<file path="src/rtl/config_chain_loader_if.sv">
// Bundle of the host stream, chain-side serial signals and status of the config chain loader.
interface config_chain_loader_if #(
    parameter int unsigned WORD_W = 32
);
    logic              start;
    logic [WORD_W-1:0] cfg_word;
    logic              cfg_valid;
    logic              cfg_ready;
    logic              config_clk;
    logic              config_reset;
    logic              config_out;
    logic              config_in;
    logic              busy;
    logic              done;
    logic              error;

    // master: host plus chain tail; slave: the loader itself
    modport master (
        output start, cfg_word, cfg_valid, config_in,
        input  cfg_ready, config_clk, config_reset, config_out, busy, done, error
    );

    modport slave (
        input  start, cfg_word, cfg_valid, config_in,
        output cfg_ready, config_clk, config_reset, config_out, busy, done, error
    );
endinterface

</file>
<file path="src/rtl/config_chain_loader.sv">
// Serial configuration chain master: clears the chain, then shifts CHAIN_LEN bits out LSB first.
// Optional readback check via CRC-16-CCITT when CFG_VERIFY_EN is defined.
module config_chain_loader #(
    parameter int unsigned WORD_W     = 32,
    parameter int unsigned CHAIN_LEN  = 64,
    parameter int unsigned RST_CYCLES = 4
) (
    input logic                  clk,
    input logic                  reset,
    config_chain_loader_if.slave bus
);
    localparam int unsigned REM_W = $clog2(CHAIN_LEN + 1);
    localparam int unsigned WL_W  = $clog2(WORD_W + 1);
    localparam int unsigned RC_W  = $clog2(RST_CYCLES + 1);

`ifdef CFG_VERIFY_EN
    typedef enum logic [2:0] {S_IDLE, S_CLR, S_FETCH, S_SHIFT, S_VERIFY, S_FIN} state_t;
`else
    typedef enum logic [2:0] {S_IDLE, S_CLR, S_FETCH, S_SHIFT, S_FIN} state_t;
`endif

    state_t            state, state_d;
    logic [RC_W-1:0]   rst_cnt, rst_cnt_d;
    logic              phase, phase_d;
    logic [REM_W-1:0]  remaining, remaining_d;
    logic [WL_W-1:0]   word_left, word_left_d;
    logic [WORD_W-1:0] sreg, sreg_d;

    logic cfg_ready_q, cfg_ready_d;
    logic config_clk_q, config_clk_d;
    logic config_reset_q, config_reset_d;
    logic config_out_q, config_out_d;
    logic busy_q, busy_d;
    logic done_q, done_d;

    logic fire;
    logic last_bit;
    assign fire     = bus.cfg_valid && cfg_ready_q;
    assign last_bit = phase && (remaining == REM_W'(1));

`ifdef CFG_VERIFY_EN
    logic [15:0] crc_load, crc_load_d;
    logic [15:0] crc_verify, crc_verify_d;
    logic        error_q, error_d;

    function automatic logic [15:0] crc_step(input logic [15:0] crc, input logic bit_in);
        logic fb;
        fb = crc[15] ^ bit_in;
        return {crc[14:0], 1'b0} ^ (fb ? 16'h1021 : 16'h0000);
    endfunction
`endif

    // State, datapath and registered outputs
    always_ff @(posedge clk or posedge reset) begin
        if (reset) begin
            state          <= S_IDLE;
            rst_cnt        <= '0;
            phase          <= 1'b0;
            remaining      <= '0;
            word_left      <= '0;
            sreg           <= '0;
            cfg_ready_q    <= 1'b0;
            config_clk_q   <= 1'b0;
            config_reset_q <= 1'b0;
            config_out_q   <= 1'b0;
            busy_q         <= 1'b0;
            done_q         <= 1'b0;
`ifdef CFG_VERIFY_EN
            crc_load       <= '0;
            crc_verify     <= '0;
            error_q        <= 1'b0;
`endif
        end else begin
            state          <= state_d;
            rst_cnt        <= rst_cnt_d;
            phase          <= phase_d;
            remaining      <= remaining_d;
            word_left      <= word_left_d;
            sreg           <= sreg_d;
            cfg_ready_q    <= cfg_ready_d;
            config_clk_q   <= config_clk_d;
            config_reset_q <= config_reset_d;
            config_out_q   <= config_out_d;
            busy_q         <= busy_d;
            done_q         <= done_d;
`ifdef CFG_VERIFY_EN
            crc_load       <= crc_load_d;
            crc_verify     <= crc_verify_d;
            error_q        <= error_d;
`endif
        end
    end

    // Next-state logic; a word ends on the phase-B cycle of its last bit
    always_comb begin
        state_d = state;
        case (state)
            S_IDLE:  if (bus.start) state_d = S_CLR;
            S_CLR:   if (rst_cnt == RC_W'(RST_CYCLES - 1)) state_d = S_FETCH;
            S_FETCH: if (fire) state_d = S_SHIFT;
            S_SHIFT: begin
                if (last_bit) begin
`ifdef CFG_VERIFY_EN
                    state_d = S_VERIFY;
`else
                    state_d = S_FIN;
`endif
                end else if (phase && word_left == WL_W'(1)) begin
                    state_d = S_FETCH;
                end
            end
`ifdef CFG_VERIFY_EN
            S_VERIFY: if (last_bit) state_d = S_FIN;
`endif
            S_FIN:   state_d = S_IDLE;
            default: state_d = S_IDLE;
        endcase
    end

    // Datapath updates and next values of the registered outputs
    always_comb begin
        rst_cnt_d   = rst_cnt;
        phase_d     = phase;
        remaining_d = remaining;
        word_left_d = word_left;
        sreg_d      = sreg;
`ifdef CFG_VERIFY_EN
        crc_load_d   = crc_load;
        crc_verify_d = crc_verify;
        error_d      = error_q;
`endif
        case (state)
            S_IDLE: begin
                if (bus.start) begin
                    rst_cnt_d   = '0;
                    phase_d     = 1'b0;
                    remaining_d = REM_W'(CHAIN_LEN);
`ifdef CFG_VERIFY_EN
                    crc_load_d   = 16'hFFFF;
                    crc_verify_d = 16'hFFFF;
                    error_d      = 1'b0;
`endif
                end
            end
            S_CLR: rst_cnt_d = rst_cnt + RC_W'(1);
            S_FETCH: begin
                if (fire) begin
                    sreg_d  = bus.cfg_word;
                    phase_d = 1'b0;
                    // The final word may carry more bits than the chain still needs
                    if (32'(remaining) >= WORD_W) word_left_d = WL_W'(WORD_W);
                    else                          word_left_d = WL_W'(remaining);
                end
            end
            S_SHIFT: begin
                if (!phase) begin
                    phase_d = 1'b1;
                end else begin
                    phase_d     = 1'b0;
                    sreg_d      = sreg >> 1;
                    remaining_d = remaining - REM_W'(1);
                    word_left_d = word_left - WL_W'(1);
`ifdef CFG_VERIFY_EN
                    crc_load_d = crc_step(crc_load, sreg[0]);
                    if (last_bit) remaining_d = REM_W'(CHAIN_LEN);
`endif
                end
            end
`ifdef CFG_VERIFY_EN
            S_VERIFY: begin
                if (!phase) begin
                    phase_d = 1'b1;
                end else begin
                    phase_d      = 1'b0;
                    remaining_d  = remaining - REM_W'(1);
                    crc_verify_d = crc_step(crc_verify, config_out_q);
                    if (last_bit) error_d = (crc_load != crc_verify_d);
                end
            end
`endif
            default: ;
        endcase

        cfg_ready_d    = (state_d == S_FETCH);
        config_reset_d = (state_d == S_CLR);
        done_d         = (state_d == S_FIN);
        busy_d         = (state_d != S_IDLE) && (state_d != S_FIN);
        config_clk_d   = 1'b0;
        config_out_d   = 1'b0;
        if (state_d == S_SHIFT) begin
            config_clk_d = phase_d;
            config_out_d = sreg_d[0];
        end
`ifdef CFG_VERIFY_EN
        // Recirculate: tail bit captured at the start of phase A, held through phase B
        if (state_d == S_VERIFY) begin
            config_clk_d = phase_d;
            config_out_d = phase_d ? config_out_q : bus.config_in;
        end
`endif
    end

    assign bus.cfg_ready    = cfg_ready_q;
    assign bus.config_clk   = config_clk_q;
    assign bus.config_reset = config_reset_q;
    assign bus.config_out   = config_out_q;
    assign bus.busy         = busy_q;
    assign bus.done         = done_q;
`ifdef CFG_VERIFY_EN
    assign bus.error        = error_q;
`else
    assign bus.error        = 1'b0;
`endif
endmodule

</file>
<file path="src/flat_wrapper.sv">
// flat-port wrapper written by rule: the top's interface ports become plain ports
module config_chain_loader_flat 
#(
    parameter int unsigned WORD_W     = 32,
    parameter int unsigned CHAIN_LEN  = 64,
    parameter int unsigned RST_CYCLES = 4
)
  (clk, reset, bus_start, bus_cfg_word, bus_cfg_valid, bus_config_in, bus_cfg_ready, bus_config_clk, bus_config_reset, bus_config_out, bus_busy, bus_done, bus_error);
  config_chain_loader_if #(.WORD_W(WORD_W)) bus_i ();
  input logic clk;
  input logic reset;
  input wire logic [$bits(bus_i.start)-1:0] bus_start;
  input wire logic [$bits(bus_i.cfg_word)-1:0] bus_cfg_word;
  input wire logic [$bits(bus_i.cfg_valid)-1:0] bus_cfg_valid;
  input wire logic [$bits(bus_i.config_in)-1:0] bus_config_in;
  output wire logic [$bits(bus_i.cfg_ready)-1:0] bus_cfg_ready;
  output wire logic [$bits(bus_i.config_clk)-1:0] bus_config_clk;
  output wire logic [$bits(bus_i.config_reset)-1:0] bus_config_reset;
  output wire logic [$bits(bus_i.config_out)-1:0] bus_config_out;
  output wire logic [$bits(bus_i.busy)-1:0] bus_busy;
  output wire logic [$bits(bus_i.done)-1:0] bus_done;
  output wire logic [$bits(bus_i.error)-1:0] bus_error;
  assign bus_i.start = bus_start;
  assign bus_i.cfg_word = bus_cfg_word;
  assign bus_i.cfg_valid = bus_cfg_valid;
  assign bus_i.config_in = bus_config_in;
  assign bus_cfg_ready = bus_i.cfg_ready;
  assign bus_config_clk = bus_i.config_clk;
  assign bus_config_reset = bus_i.config_reset;
  assign bus_config_out = bus_i.config_out;
  assign bus_busy = bus_i.busy;
  assign bus_done = bus_i.done;
  assign bus_error = bus_i.error;
  config_chain_loader #(.WORD_W(WORD_W), .CHAIN_LEN(CHAIN_LEN), .RST_CYCLES(RST_CYCLES)) u_core (.clk(clk), .reset(reset), .bus(bus_i));
endmodule
</file>
<file path="config.mk">
export PLATFORM = ihp-sg13g2
export DESIGN_NAME = config_chain_loader_flat
export DESIGN_NICKNAME = d
export VERILOG_FILES = /design/src/rtl/config_chain_loader_if.sv /design/src/rtl/config_chain_loader.sv /design/src/flat_wrapper.sv
export SDC_FILE = /design/constraint.sdc
export NUM_CORES = 1
export LEC_CHECK = 0
export BUFFER_PORTS_ARGS = -buffer_cell sg13g2_buf_2
export CORE_MARGIN = 18
export CORE_UTILIZATION = 25
export CTS_BUF_LIST = sg13g2_buf_8
export DETAILED_ROUTE_END_ITERATION = 16
export SYNTH_ARGS = -nofsm -noshare
export SYNTH_HDL_FRONTEND = slang
export SYNTH_SLANG_ARGS = --single-unit
</file>
<file path="constraint.sdc">
create_clock -name clk -period 1.96 [get_ports clk]
set_clock_uncertainty 0.1 [all_clocks]
set_input_delay 0.196 -clock clk [delete_from_list [all_inputs] [get_ports clk]]
set_output_delay 0.196 -clock clk [all_outputs]
set_load 0.1 [all_outputs]
</file>
Word level (Yosys, flattened, before mapping)
Cells that the tools add are included.
- flip-flop bits (word level): 58
- input port bits: 37
- logic and storage cells: 67
- add/sub/neg operators: 3
- order comparisons: 1
- equality and inequality tests: 14
- muxes and demuxes: 24
- reductions and logical operators: 12
- operator list (kind ; count):
    2-to-1 mux 32 bit ; 2
    one-hot mux 32 bit (2 select lines) ; 1
    2-to-1 mux 3 bit ; 6
    2-to-1 mux 6 bit ; 3
    == test 3 x 2 -> 1 bit, second input constant ; 5
    2-to-1 mux 7 bit ; 2
    one-hot mux 7 bit (2 select lines) ; 1
    one-hot mux 3 bit (4 select lines) ; 1
    one-hot mux 6 bit (2 select lines) ; 1
    == test 7 x 1 -> 1 bit, second input constant ; 1
    >= comparator 7 x 6 -> 1 bit, second input constant ; 1
    subtractor 7 x 1 -> 7 bit, second input constant ; 1
    == test 3 x 1 -> 1 bit, second input constant ; 2
    == test 6 x 1 -> 1 bit, second input constant ; 1
    one-hot mux 3 bit (2 select lines) ; 1
    AND reduction 3 bit ; 2
    nonzero test 2 bit ; 3
    subtractor 6 x 1 -> 6 bit, second input constant ; 1
    2-to-1 mux 1 bit ; 5
    logical AND 1 bit ; 4
    inequality test 2 x 1 -> 1 bit, second input constant ; 2
    adder 3 x 1 -> 3 bit, second input constant ; 1
    == test 3 bit, second input constant ; 1
    zero test 3 bit ; 1
    other kinds (5) ; 5

Logic depth before layout (Yosys ltp)
Gate-level depths: netlist of run 1.
- depth after elaboration: 7
- depth in mapped cells: 7

Least setup slack after synthesis of run 1
OpenSTA, ideal clock, no wires.
- path type: register -> register
- start point: register, netlist name u_core.bus.done
- end point: register u_core.sreg[10]
- data arrival time: 1.146 ns
- required time: 1.734 ns
- slack: 0.588 ns
- stages on the path, launching flop included: 7
- clock period less this slack: 1.372 ns
- cell sequence: dfrbpq_1 > nand3b_1 > or2_1 > buf_4 > nand2_2 > buf_8 > o21ai_1
- RTL lines (item ; line ; text):
    end signal: assignment ; config_chain_loader.sv:79 ; sreg <= sreg_d;
    end: declaration ; config_chain_loader.sv:27 ; logic [WORD_W-1:0] sreg, sreg_d;

Worst setup path after layout of run 1
- start point: register u_core.state[1]
- end point: register u_core.sreg[2]
- word-level cells in the longest chain between the ends: 3
- elaborated cells on any way between the ends: 7
- RTL lines (item ; line ; text):
    start: declaration ; config_chain_loader.sv:22 ; state_t state, state_d;
    start signal: assignment ; config_chain_loader.sv:74 ; state <= state_d;
    == test 3 x 2 -> 1 bit ; config_chain_loader.sv:132 ; case (state)
    inequality test 2 x 1 -> 1 bit (no source line) / nonzero test 2 bit (equally long branches) ; - ;
    AND reduction 3 bit (no source line) ; - ;
Parallel ways exist; a longest one is shown, timed or not.
A chain may end at the register's enable or synchronous reset.

==> Flow_metrics.wiki, run 1 <==
{| class="wikitable"
! Metric !! Value
|-
| Count of state elements after synthesis || 57
|-
| Total clock buffers created by CTS || 17
|-
| Required time at the worst-slack endpoint || 1.96 ns
|-
| Final-report max-slew violation count || 0
|-
| Die Outline Area || 0.0316 mm2
|-
| Quantity of hold-fixing buffers added after cts || 0
|-
| Buffers added on ports || 41
|-
| Pins over their fanout limit || 1
|-
| Global routing usage summed across all routing layers || 4.08%
|-
| Clock-pin slew reported for the worst setup and hold paths after clock tree synthesis || 0.03 ns
|-
| Worst hold path class || in -> reg
|-
| Initial antenna violation count || 0
|-
| CTS tree || done
|-
| Vias per cell || 6.20
|-
| Headroom to the max-slew limit || 82.3%
|-
| Largest stage delay, worst path || 0.26 ns
|-
| Worst path buffer plus inverter count || 3
|-
| Transition at the pin with the smallest max-transition slack || 0.443 ns
|-
| Mapped Cells || 291
|-
| PnR Total Power || 4560 uW
|-
| Launch point of the worst reg-to-reg path || u_core.state[1]
|-
| Placeable core region || 0.0197 mm2
|-
| Final critical delay including setup and external delays || 1.56 ns
|-
| Resized Gates After CTS || 0
|-
| Largest net degree at the start of global routing || 17
|-
| Crit path max-delay family || buffers and inverters
|-
| Startpoint type of the worst setup path || register
|-
| Post-detailed-route count of antenna-violating nets || 0
|-
| Share of the yosys chip area belonging to registers || 55.6%
|-
| Final hold violation count || 0
|-
| Fraction of final layout cells sized beyond drive strength 1 || 17.1%
|-
| Clock insertion delay at the later pin of the skew report || 0.22 ns
|-
| Gpl congestion || 0.500
|-
| Total Metal4 wirelength after detailed routing || 125 um
|-
| HP Start || bus_cfg_word[31]
|-
| Signed area change from the synthesized netlist to the final layout || 16.0%
|-
| Drt total wl || 9.08 mm
|-
| # fillers || 1334
|-
| Worst Path Arrival || 1.56 ns
|-
| Endpoint kind of the worst setup timing path || register
|-
| Post-synthesis average cell area || 17.3 um2
|-
| Post-Syn Nets || 328
|-
| Failing checks || fanout limit
|-
| Count of unique library cells instantiated by Yosys || 33
|-
| Synthesis Warnings || 1
|-
| Max-cap violation count || 0
|-
| IR drop worst, VDD || 0.00566 V
|-
| Category of the critical setup timing path || reg -> reg
|-
| Post-Synthesis Cell Area || 0.00503 mm2
|-
| Worst reg2reg setup slack || 0.40 ns
|-
| Result of the run || finished with violations
|-
| Crit-path cells || buf_1 -> nand2b_1 -> or3_1 -> nand2_2 -> buf_1 -> buf_1 -> o21ai_1
|-
| CTS Root Buffer Type || sg13g2_buf_8
|-
| Tap cells || 0
|-
| First-pass GRT wire length || 14.8 mm
|-
| Maximum operating frequency || 641 MHz
|-
| Overall via count from detail_route || 2288
|-
| Final setup violation count || 0
|-
| Maximum level of the CTS H-tree || 4
|-
| Maximum number of buffers from clock root to sink || 2
|-
| Top-level I/O count || 44
|-
| Number of design-rule violations left by the first detailed-router iteration || 92
|-
| TritonCTS Sinks || 57
|-
| Vias in the first global route || 2414
|-
| Vertical die dimension || 178 um
|-
| Metal2 routed wirelength after detailed routing || 4.64 mm
|-
| Average routed wire per standard cell || 24.6 um
|-
| Footprint of the multi-input gates || 0.00177 mm2
|-
| Width of the chip || 178 um
|-
| Total leakage power || 0.896 uW
|-
| Worst R2R End || u_core.sreg[2]
|-
| Hpwl dp || 6.90 mm
|-
| CP dominant cell by count || sg13g2_buf_1
|-
| Buffer count from post-CTS setup fixing || 0
|-
| Post-route setup TNS || 0 ns
|-
| Pre-antenna DRT Iters || 4
|-
| Area taken by flip-flops and latches || 0.00279 mm2
|-
| Hold depth || 3
|-
| Worst reg2reg path depth || 7
|-
| Hold endpoint || u_core.sreg[31]
|-
| Std cell rows || 37
|-
| Number of inserted diodes || 0
|-
| Critical-path maximum fanout || 8
|-
| Power Dens Cells || 781 mW/mm2
|-
| Portion of the clock cycle consumed by the worst path in the final layout || 79.6%
|-
| Cell with the largest stage delay on the worst path || sg13g2_or3_1
|-
| Initial cell density of the core || 25.5%
|-
| Remaining design rule violation count || 0
|-
| Worst hold-check slack || 0.0446 ns
|-
| Aggregate global routing overflow || 0
|-
| Metal3 WL || 4.32 mm
|-
| Fraction of the core area covered by cells at the end of the flow || 29.6%
|-
| Final layout net count || 401
|-
| Unrepaired setup endpoints after global routing || no
|}
-- worst max-delay path by stage --
stage / endpoint / startpoint / depth (start not counted) / slack, ns
final: u_core.sreg[2] / u_core.state[1] / 7 / 0.40
after floorplan: u_core.bus.busy / reset / 1 / 0.46
after CTS: u_core.sreg[2] / u_core.state[0] / 6 / 0.41
after global placement: u_core.sreg[13] / u_core.bus.done / 6 / 0.47
after detailed placement: u_core.sreg[30] / u_core.state[0] / 6 / 0.40
after global routing: u_core.sreg[2] / u_core.state[1] / 7 / 0.26
-- cell usage in the layout (no fill, tap or decap), types with 7 or more instances in the layout --
cell type and count:
sg13g2_a21o_1 8, sg13g2_a22oi_1 39, sg13g2_buf_1 30, sg13g2_buf_2 42, sg13g2_buf_8 17, sg13g2_dfrbpq_1 57, sg13g2_inv_1 48, sg13g2_nand2_1 8
sg13g2_nand2b_1 7, sg13g2_nand3_1 8, sg13g2_nor2_1 10, sg13g2_o21ai_1 44
-- tightest hold or removal path: stages --
cell and delay (ns):
sg13g2_buf_2 0.06, sg13g2_nand2_1 0.03, sg13g2_o21ai_1 0.04
-- layout make-up --
type / count / share of cell area [%]
timing repair buffer: 72 / 10.3
tie: 1 / 0.124
inverter: 41 / 3.83
clock buffer: 17 / 6.87
sequential: 57 / 47.9
clock inverter: 7 / 0.653
multi-input combinational: 174 / 30.4
-- stage by stage --
step                setup WS, ns  cell area (um2)  instances
floorplan                  0.457             5030        291
global placement           0.468             5390        345
detailed placement         0.395             5390        345
CTS                        0.407             5830        369
global route               0.256             5830        369
finish                     0.401             5830        369
-- logic make-up (layout without fill, tap and decap cells) --
family | Yosys count | in the layout | synth area share [%]
flops | 57 | 57 | 55.6
other cells | 1 | 1 | 0.144
xor+xnor | 3 | 3 | 0.866
mux | 1 | 1 | 0.361
compound gates | 97 | 97 | 19.7
buf+inv | 59 | 137 | 9.06
simple gates | 73 | 73 | 14.3
-- layer usage --
metal,GRT usage [%],part of all wire [%]
Metal5,0,0
Metal4,0,1.4
Metal3,6.91,48
Metal2,9.72,51
-- report_power, final --
part	internal (uW)	switching [uW]
registers	2190	208
clock network	639	339
logic	450	725
total	3280	1270
-- sequential cells by signal (all words and copies together) (netlist names) --
signal                   cells
u_core.bus.busy              1
u_core.remaining             7
u_core.word_left             6
u_core.rst_cnt               3
u_core.bus.config_out        1
u_core.bus.config_clk        1
u_core.phase                 1
u_core.bus.config_reset      1
u_core.sreg                 32
u_core.bus.done              1
u_core.bus.cfg_ready         1
u_core.state                 2
-- cell usage after synthesis --
cell type,instances,area (um2)
sg13g2_nand4_1,2,21.8
sg13g2_nand2b_1,7,63.5
sg13g2_nor3_1,6,54.4
sg13g2_buf_2,8,72.6
sg13g2_nand2_2,1,10.9
sg13g2_nor4_1,3,32.7
sg13g2_xnor2_1,1,14.5
sg13g2_o21ai_1,44,399
sg13g2_or4_1,2,29.0
sg13g2_dfrbpq_1,57,2790
sg13g2_or3_1,6,76.2
sg13g2_a21oi_1,4,36.3
sg13g2_nor2_2,1,10.9
sg13g2_tielo,1,7.26
sg13g2_and2_1,3,27.2
sg13g2_buf_8,4,94.3
sg13g2_xor2_1,2,29.0
sg13g2_a221oi_1,2,29.0
sg13g2_nor2_1,10,72.6
sg13g2_and4_1,2,29.0
sg13g2_nand2_1,8,58.1
sg13g2_buf_4,3,43.5
sg13g2_nor4_2,1,21.8
sg13g2_inv_1,41,223
sg13g2_buf_1,3,21.8
sg13g2_a21o_1,8,102
sg13g2_nand3_1,8,72.6
sg13g2_nor2b_1,3,27.2
sg13g2_nand3b_1,4,50.8
sg13g2_nor3_2,1,16.3
sg13g2_mux2_1,1,18.1
sg13g2_a22oi_1,39,423
sg13g2_or2_1,5,45.4
(Power assumes the default switching activity.)
==> inputs of run 2 (changes only) <==
clock period = 1.6 ns   (was 1.96 ns; I/O delays follow)
==> Flow_metrics.wiki, run 2 (synthesis gave the netlist of run 1 again) <==
{| class="wikitable"
! Metric !! Value
|-
| Result of the run || finished with violations
|-
| Failing checks || fanout limit
|-
| Hpwl dp || 6.88 mm (-0.20%)
|-
| Drt total wl || 9.13 mm (+0.55%)
|-
| Commonest cells after routing, fill and taps aside || sg13g2_dfrbpq_1, sg13g2_inv_1, sg13g2_buf_2
|-
| Vias in the first global route || 2484 (+2.9%)
|-
| Global routing usage summed across all routing layers || 4.15% (+0.066 points)
|-
| Flip-flop count of the largest register, all copies and words added || 32 (unchanged)
|-
| Top-level I/O count || 44 (unchanged)
|-
| Final-report max-slew violation count || 0 (unchanged)
|-
| Vertical die dimension || 178 um (unchanged)
|-
| Fraction of final layout cells sized beyond drive strength 1 || 17.5% (+0.42 points)
|-
| Power Dens Cells || 948 mW/mm2 (+21%)
|-
| Buffers added on ports || 41 (unchanged)
|-
| Crit-path cells || nand2b_1 -> nor3_2 -> buf_1 -> buf_1 -> a22oi_1 -> o21ai_1
|-
| Post-detailed-route count of antenna-violating nets || 0 (unchanged)
|-
| CTS Root Buffer Type || sg13g2_buf_8
|-
| Placed inst area || 0.00547 mm2 (+1.4%)
|-
| Max-cap violation count || 0 (unchanged)
|-
| Die Outline Area || 0.0316 mm2 (unchanged)
|-
| Unrepaired setup endpoints after global routing || no
|-
| Transition at the pin with the smallest max-transition slack || 0.333 ns (-0.110 ns)
|-
| Worst hold-check slack || 0.0476 ns (+0.00296 ns)
|-
| Worst reg2reg path depth || 6 (-1)
|-
| CP dominant cell by count || sg13g2_buf_1
|-
| Maximum number of buffers from clock root to sink || 2 (unchanged)
|-
| Internal power contribution || 4060 uW (+24%)
|-
| Launch point of the worst reg-to-reg path || u_core.bus.done
|-
| Portion of the clock cycle consumed by the worst path in the final layout || 86.8% (+7.2 points)
|-
| Combinational cell fraction of total power || 26.3% (+0.5 points)
|-
| Initial antenna violation count || 0 (unchanged)
|-
| First-pass GRT wire length || 15.1 mm (+1.8%)
|-
| CTS tree || done
|-
| Worst R2R End || u_core.sreg[19]
|-
| Most common library cell in the layout ignoring fill and taps || sg13g2_dfrbpq_1
|-
| Placeable core region || 0.0197 mm2 (unchanged)
|-
| Required time at the worst-slack endpoint || 1.59 ns (-0.37 ns)
|-
| TritonCTS Sinks || 57 (unchanged)
|-
| Pre-antenna DRT Iters || 4 (unchanged)
|-
| Maximum operating frequency || 720 MHz (+12%)
|-
| Worst slack at placement || 0.151 ns (-0.244 ns)
|-
| Final worst slack || 0.212 ns (-0.189 ns)
|-
| Final hold violation count || 0 (unchanged)
|-
| Width of the chip || 178 um (unchanged)
|-
| HP Start || bus_cfg_word[28]
|-
| Total clock buffers created by CTS || 17 (unchanged)
|-
| Endpoint kind of the worst setup timing path || register
|-
| Clock network power share || 21.5% (about the same)
|-
| Fraction of the core area covered by cells at the end of the flow || 30.2% (+0.63 points)
|-
| Largest net degree at the start of global routing || 17 (unchanged)
|-
| Top flop regs || u_core.sreg x32, u_core.remaining x7, u_core.word_left x6
|-
| Number of inserted diodes || 0 (unchanged)
|-
| Initial cell density of the core || 25.5% (unchanged)
|-
| Final instance area || 0.00596 mm2 (+2.1%)
|-
| Remaining design rule violation count || 0 (unchanged)
|-
| Worst reg2reg setup slack || 0.21 ns (-0.19 ns)
|-
| Vias per cell || 6.02 (-3.0%)
|-
| Clock-pin slew reported for the worst setup and hold paths after clock tree synthesis || 0.03 ns (about the same)
|-
| Cell with the largest stage delay on the worst path || sg13g2_nor3_2
|-
| Worst hold path class || in -> reg
|-
| Final setup violation count || 0 (unchanged)
|-
| Clock insertion delay at the later pin of the skew report || 0.22 ns (about the same)
|-
| Tap cells || 0 (unchanged)
|-
| Pins over their fanout limit || 1 (unchanged)
|-
| Startpoint type of the worst setup path || register
|-
| Std cell rows || 37 (unchanged)
|-
| Headroom to the max-slew limit || 86.7% (+4.4 points)
|-
| Endpoint of the worst setup timing path || u_core.sreg[19]
|-
| Net Sw Power || 1580 uW (+24%)
|-
| Average routed wire per standard cell || 23.8 um (-3.1%)
|-
| Largest register by flop count || u_core.sreg
|-
| Critical-path maximum fanout || 8 (unchanged)
|-
| Total leakage power || 0.894 uW (-0.23%)
|-
| Signed area change from the synthesized netlist to the final layout || 18.5%
|-
| Final critical delay including setup and external delays || 1.39 ns (-0.171 ns)
|-
| Aggregate global routing overflow || 0 (unchanged)
|-
| IR drop worst, VDD || 0.0111 V (+96%)
|-
| Overall via count from detail_route || 2304 (+0.70%)
|-
| Switching Fraction || 28.0% (+0.090 points)
|-
| Category of the critical setup timing path || reg -> reg
|-
| Sequential share of power || 52.1% (-0.6 points)
|-
| Critical path startpoint || u_core.bus.done
|-
| Post-route setup TNS || 0 ns (unchanged)
|-
| Number of design-rule violations left by the first detailed-router iteration || 80 (-13%)
|-
| Largest stage delay, worst path || 0.24 ns (-0.02 ns)
|-
| Gpl congestion || 0.499 (-0.28%)
|-
| Maximum level of the CTS H-tree || 4 (unchanged)
|-
| Worst Path Arrival || 1.37 ns (-0.19 ns)
|-
| Final layout net count || 415 (+3.5%)
|}
run 2: how the worst min path moves through the flow:
stage	slack (ns)	to	cells after the start
floorplan	0.16	u_core.sreg[31]	2
global placement	0.19	u_core.sreg[0]	2
detailed placement	0.19	u_core.sreg[13]	2
CTS	0.03	u_core.sreg[26]	3
global route	0.04	u_core.sreg[28]	3
finish	0.05	u_core.sreg[28]	3
run 2: what timing repair did:
item	4_1_cts	5_1_grt
endpoints found under the setup margin	0	7
setup buffers	0	3
hold endpoints to repair	1	0
gates resized for setup	0	0
hold buffers	1	0
run 2: final cells by class:
class	count	area (um2)
inverter	41	223
sequential	57	2790
tie	1	7.26
fill	1302	13800
multi-input combinational	174	1770
clock inverter	7	38.1
clock buffer	17	401
timing repair buffer	86	722
run 2: worst max-delay path: cells and delay by family, from the launching register on:
family | cells | cell delay (ns)
buffers and inverters | 2 | 0.37
AO/OA/AOI/OAI | 2 | 0.15
AND/OR/NAND/NOR | 2 | 0.40
flip-flops | 1 | 0.23
run 2: layer usage:
metal	GRT usage, %	wire [um]
Metal2	9.29	4570
Metal3	7.47	4470
Metal4	0	89
Metal5	0	0
run 2: through the flow:
step	total power, uW	instances
final	5650	383
after global routing	5990	383
after CTS	5650	380
after global placement	4370	355
after floorplan	4130	291
after detailed placement	4410	355
run 2: power groups by stage:
stage          clock network [uW]  registers [uW]  logic [uW]
4_1_cts                      1240            2950        1460
6_report                     1220            2940        1490
2_1_floorplan                   0            3000        1120
3_5_place_dp                    0            2960        1450
5_1_grt                      1310            3000        1670
3_3_place_gp                    0            2940        1420
==> inputs of run 3 (changes only) <==
ABC_AREA = 1   (was unset)
GPL_TIMING_DRIVEN = 0   (was unset)
clock period = 1.3 ns   (was 1.6 ns; I/O delays follow)
==> Flow_metrics.wiki, run 3 <==
{| class="wikitable"
! Metric !! Value
|-
| Maximum number of buffers from clock root to sink || 2 (unchanged)
|-
| Worst reg2reg path depth || 7 (+1)
|-
| Number of design-rule violations left by the first detailed-router iteration || 120 (+50%)
|-
| Top-level I/O count || 44 (unchanged)
|-
| Most common library cell in the layout ignoring fill and taps || sg13g2_dfrbpq_1
|-
| Final layout net count || 433 (+4.3%)
|-
| Final worst slack || 0.0388 ns (-0.173 ns)
|-
| Final-report max-slew violation count || 0 (unchanged)
|-
| Max-cap violation count || 0 (unchanged)
|-
| Count of unique library cells instantiated by Yosys || 25 (-24%)
|-
| Placed inst area || 0.00523 mm2 (-4.5%)
|-
| Power Dens Cells || 1150 mW/mm2 (+21%)
|-
| Net Sw Power || 1990 uW (+26%)
|-
| CTS Root Buffer Type || sg13g2_buf_8
|-
| Switching Fraction || 27.5% (-0.53 points)
|-
| HP Start || bus_cfg_word[8]
|-
| Total leakage power || 0.809 uW (-9.5%)
|-
| Unrepaired setup endpoints after global routing || yes
|-
| Buffers added on ports || 41 (unchanged)
|-
| Critical-path maximum fanout || 8 (unchanged)
|-
| Post-Synthesis Cell Area || 0.00470 mm2 (-6.4%)
|-
| Vias per cell || 6.11 (+1.5%)
|-
| Launch point of the worst reg-to-reg path || u_core.state[1]
|-
| Hpwl dp || 7.39 mm (+7.4%)
|-
| Signed area change from the synthesized netlist to the final layout || 33.9%
|-
| Clock network power share || 21.2% (-0.3 points)
|-
| Endpoint kind of the worst setup timing path || register
|-
| Worst hold-check slack || 0.0122 ns (-0.0353 ns)
|-
| Sequential share of power || 52.3% (+0.2 points)
|-
| Aggregate global routing overflow || 0 (unchanged)
|-
| Transition at the pin with the smallest max-transition slack || 0.258 ns (-0.0754 ns)
|-
| Clock insertion delay at the later pin of the skew report || 0.22 ns (about the same)
|-
| Die Outline Area || 0.0300 mm2 (-5.1%)
|-
| Global routing usage summed across all routing layers || 4.78% (+0.63 points)
|-
| Number of inserted diodes || 0 (unchanged)
|-
| Largest net degree at the start of global routing || 17 (unchanged)
|-
| Initial cell density of the core || 25.3% (-0.20 points)
|-
| Total clock buffers created by CTS || 17 (unchanged)
|-
| Post-Syn Nets || 319 (-2.7%)
|-
| Leading register cell type out of synthesis || sg13g2_dfrbpq_1
|-
| Clock-pin slew reported for the worst setup and hold paths after clock tree synthesis || 0.03 ns (about the same)
|-
| Metal2 routed wirelength after detailed routing || 5.36 mm (+17%)
|-
| Worst reg2reg setup slack || 0.04 ns (-0.17 ns)
|-
| Post-detailed-route count of antenna-violating nets || 0 (unchanged)
|-
| Worst hold path class || in -> reg
|-
| Portion of the clock cycle consumed by the worst path in the final layout || 97.0% (+10 points)
|-
| Fraction of the core area covered by cells at the end of the flow || 33.8% (+3.7 points)
|-
| Overall via count from detail_route || 2498 (+8.4%)
|-
| Placeable core region || 0.0186 mm2 (-5.7%)
|-
| Maximum level of the CTS H-tree || 4 (unchanged)
|-
| Flip-flop count of the largest register, all copies and words added || 32 (unchanged)
|-
| Total Metal4 wirelength after detailed routing || 328 um (+270%)
|-
| Commonest cells after routing, fill and taps aside || sg13g2_dfrbpq_1, sg13g2_inv_1, sg13g2_buf_2
|-
| Tap cells || 0 (unchanged)
|-
| Average routed wire per standard cell || 25.6 um (+7.3%)
|-
| Endpoint of the worst setup timing path || u_core.sreg[19]
|-
| Worst R2R End || u_core.sreg[19]
|-
| Failing checks || fanout limit
|-
| Combinational cell fraction of total power || 26.5% (+0.2 points)
|-
| Final instance area || 0.00630 mm2 (+5.8%)
|-
| Largest register by flop count || u_core.sreg
|-
| IR drop worst, VDD || 0.00950 V (-14%)
|-
| Most numerous cell types in the synthesized netlist || sg13g2_dfrbpq_1, sg13g2_o21ai_1, sg13g2_inv_1, sg13g2_a22oi_1, sg13g2_nand2_1
|-
| Maximum operating frequency || 793 MHz (+10%)
|-
| Critical path startpoint || u_core.state[1]
|-
| TritonCTS Sinks || 57 (unchanged)
|-
| Remaining design rule violation count || 0 (unchanged)
|-
| Worst slack at placement || -0.336 ns (-0.488 ns)
|-
| Library cell occupying the most area in the post-synthesis netlist || sg13g2_dfrbpq_1
|-
| Vias in the first global route || 2567 (+3.3%)
|-
| First-pass GRT wire length || 16.3 mm (+8.1%)
|-
| Startpoint type of the worst setup path || register
|-
| Share of the yosys chip area belonging to registers || 59.4% (+3.8 points)
|-
| Gpl congestion || 0.509 (+1.9%)
|-
| Std cell rows || 36 (-2.7%)
|-
| Initial antenna violation count || 0 (unchanged)
|-
| Internal power contribution || 5240 uW (+29%)
|-
| Pins over their fanout limit || 1 (unchanged)
|-
| PnR Total Power || 7230 uW (+28%)
|-
| Worst Path Arrival || 1.25 ns (-0.12 ns)
|-
| Post-synthesis average cell area || 16.7 um2 (-3.4%)
|-
| Vertical die dimension || 173 um (-2.6%)
|-
| Count of state elements after synthesis || 57 (unchanged)
|-
| Width of the chip || 173 um (-2.6%)
|-
| CTS tree || done
|-
| Result of the run || finished with violations
|-
| Portion of synthesized cell area occupied by the leading cell type || 59.4% (+3.8 points)
|-
| Metal3 WL || 4.77 mm (+6.8%)
|-
| Fraction of final layout cells sized beyond drive strength 1 || 22.5% (+5.0 points)
|-
| Cell with the most instances after synthesis || sg13g2_dfrbpq_1
|-
| Mapped Cells || 282 (-3.1%)
|-
| Drt total wl || 10.5 mm (+15%)
|-
| Required time at the worst-slack endpoint || 1.29 ns (-0.30 ns)
|-
| Final critical delay including setup and external delays || 1.26 ns (-0.127 ns)
|-
| Category of the critical setup timing path || reg -> reg
|-
| Headroom to the max-slew limit || 89.7% (+3.0 points)
|-
| Top area cells in the synthesized netlist || sg13g2_dfrbpq_1, sg13g2_o21ai_1, sg13g2_a22oi_1, sg13g2_inv_1, sg13g2_nand2_1
|-
| Top flop regs || u_core.sreg x32, u_core.remaining x7, u_core.word_left x6
|-
| Final hold violation count || 0 (unchanged)
|-
| Pre-antenna DRT Iters || 4 (unchanged)
|-
| Synthesis Warnings || 1 (unchanged)
|-
| Final setup violation count || 0 (unchanged)
|}
-- run 3: logic make-up after synthesis --
group,share of synthesized area (%)
AO/OA/AOI/OAI,19.1
XOR/XNOR,0.926
buffers and inverters,7.18
flip-flops,59.4
other,0.154
AND/OR/NAND/NOR,13.3
-- run 3: critical path, stage by stage, from the launching register on --
cell and delay (ns):
sg13g2_dfrbpq_1 0.22, sg13g2_nand3_1 0.14, sg13g2_nor2_2 0.14, sg13g2_buf_4 0.15, sg13g2_buf_1 0.11, sg13g2_buf_4 0.14
sg13g2_a22oi_1 0.09, sg13g2_o21ai_1 0.05
-- run 3: routing by layer --
| layer | share of wire, % | GRT usage (%) |
|---|---|---|
| Metal4 | 3.1 | 0 |
| Metal2 | 51 | 11.3 |
| Metal3 | 46 | 8.14 |
| Metal5 | 0 | 0 |
-- run 3: metrics by stage --
| step | TNS [ns] | cells |
|---|---|---|
| floorplan | 0 | 282 |
| global placement | 0 | 323 |
| detailed placement | -5.16 | 343 |
| CTS | 0 | 394 |
| global route | -0.602 | 409 |
| finish | 0 | 409 |
-- run 3: how the worst min path moves through the flow --
stage | end | slack (ns) | cells past startpoint
2_1_floorplan | u_core.sreg[31] | 0.13 | 2
3_3_place_gp | u_core.sreg[13] | 0.19 | 2
3_5_place_dp | u_core.sreg[31] | 0.19 | 2
4_1_cts | u_core.sreg[9] | 0.0008 | 3
5_1_grt | u_core.sreg[26] | 0.001 | 3
6_report | u_core.sreg[8] | 0.01 | 3
-- run 3: final cells by class --
class | count | area, um2
fillers | 1221 | 12300
inverters | 41 | 234
plain buffers | 12 | 156
multi-input cells | 171 | 1590
clock buffers | 17 | 401
tie cells | 1 | 7.26
clock inverters | 15 | 81.6
repair buffers | 95 | 1040
flip-flops and latches | 57 | 2800
-- run 3: timing repair --
item / in CTS / in global routing
gates resized for setup: 15 / 20
hold buffers: 14 / 2
pin swaps: 2 / 4
setup buffers: 5 / 13
endpoints found under the hold margin: 14 / 2
setup endpoints to repair: 41 / 31
-- run 3: power by group through the flow --
stage	sequential (uW)	clock (uW)	combinational (uW)
after global placement	3760	0	1540
after global routing	3830	1650	2130
after floorplan	3890	0	1050
final	3780	1530	1920
after detailed placement	3770	0	1650
after CTS	3770	1560	1740
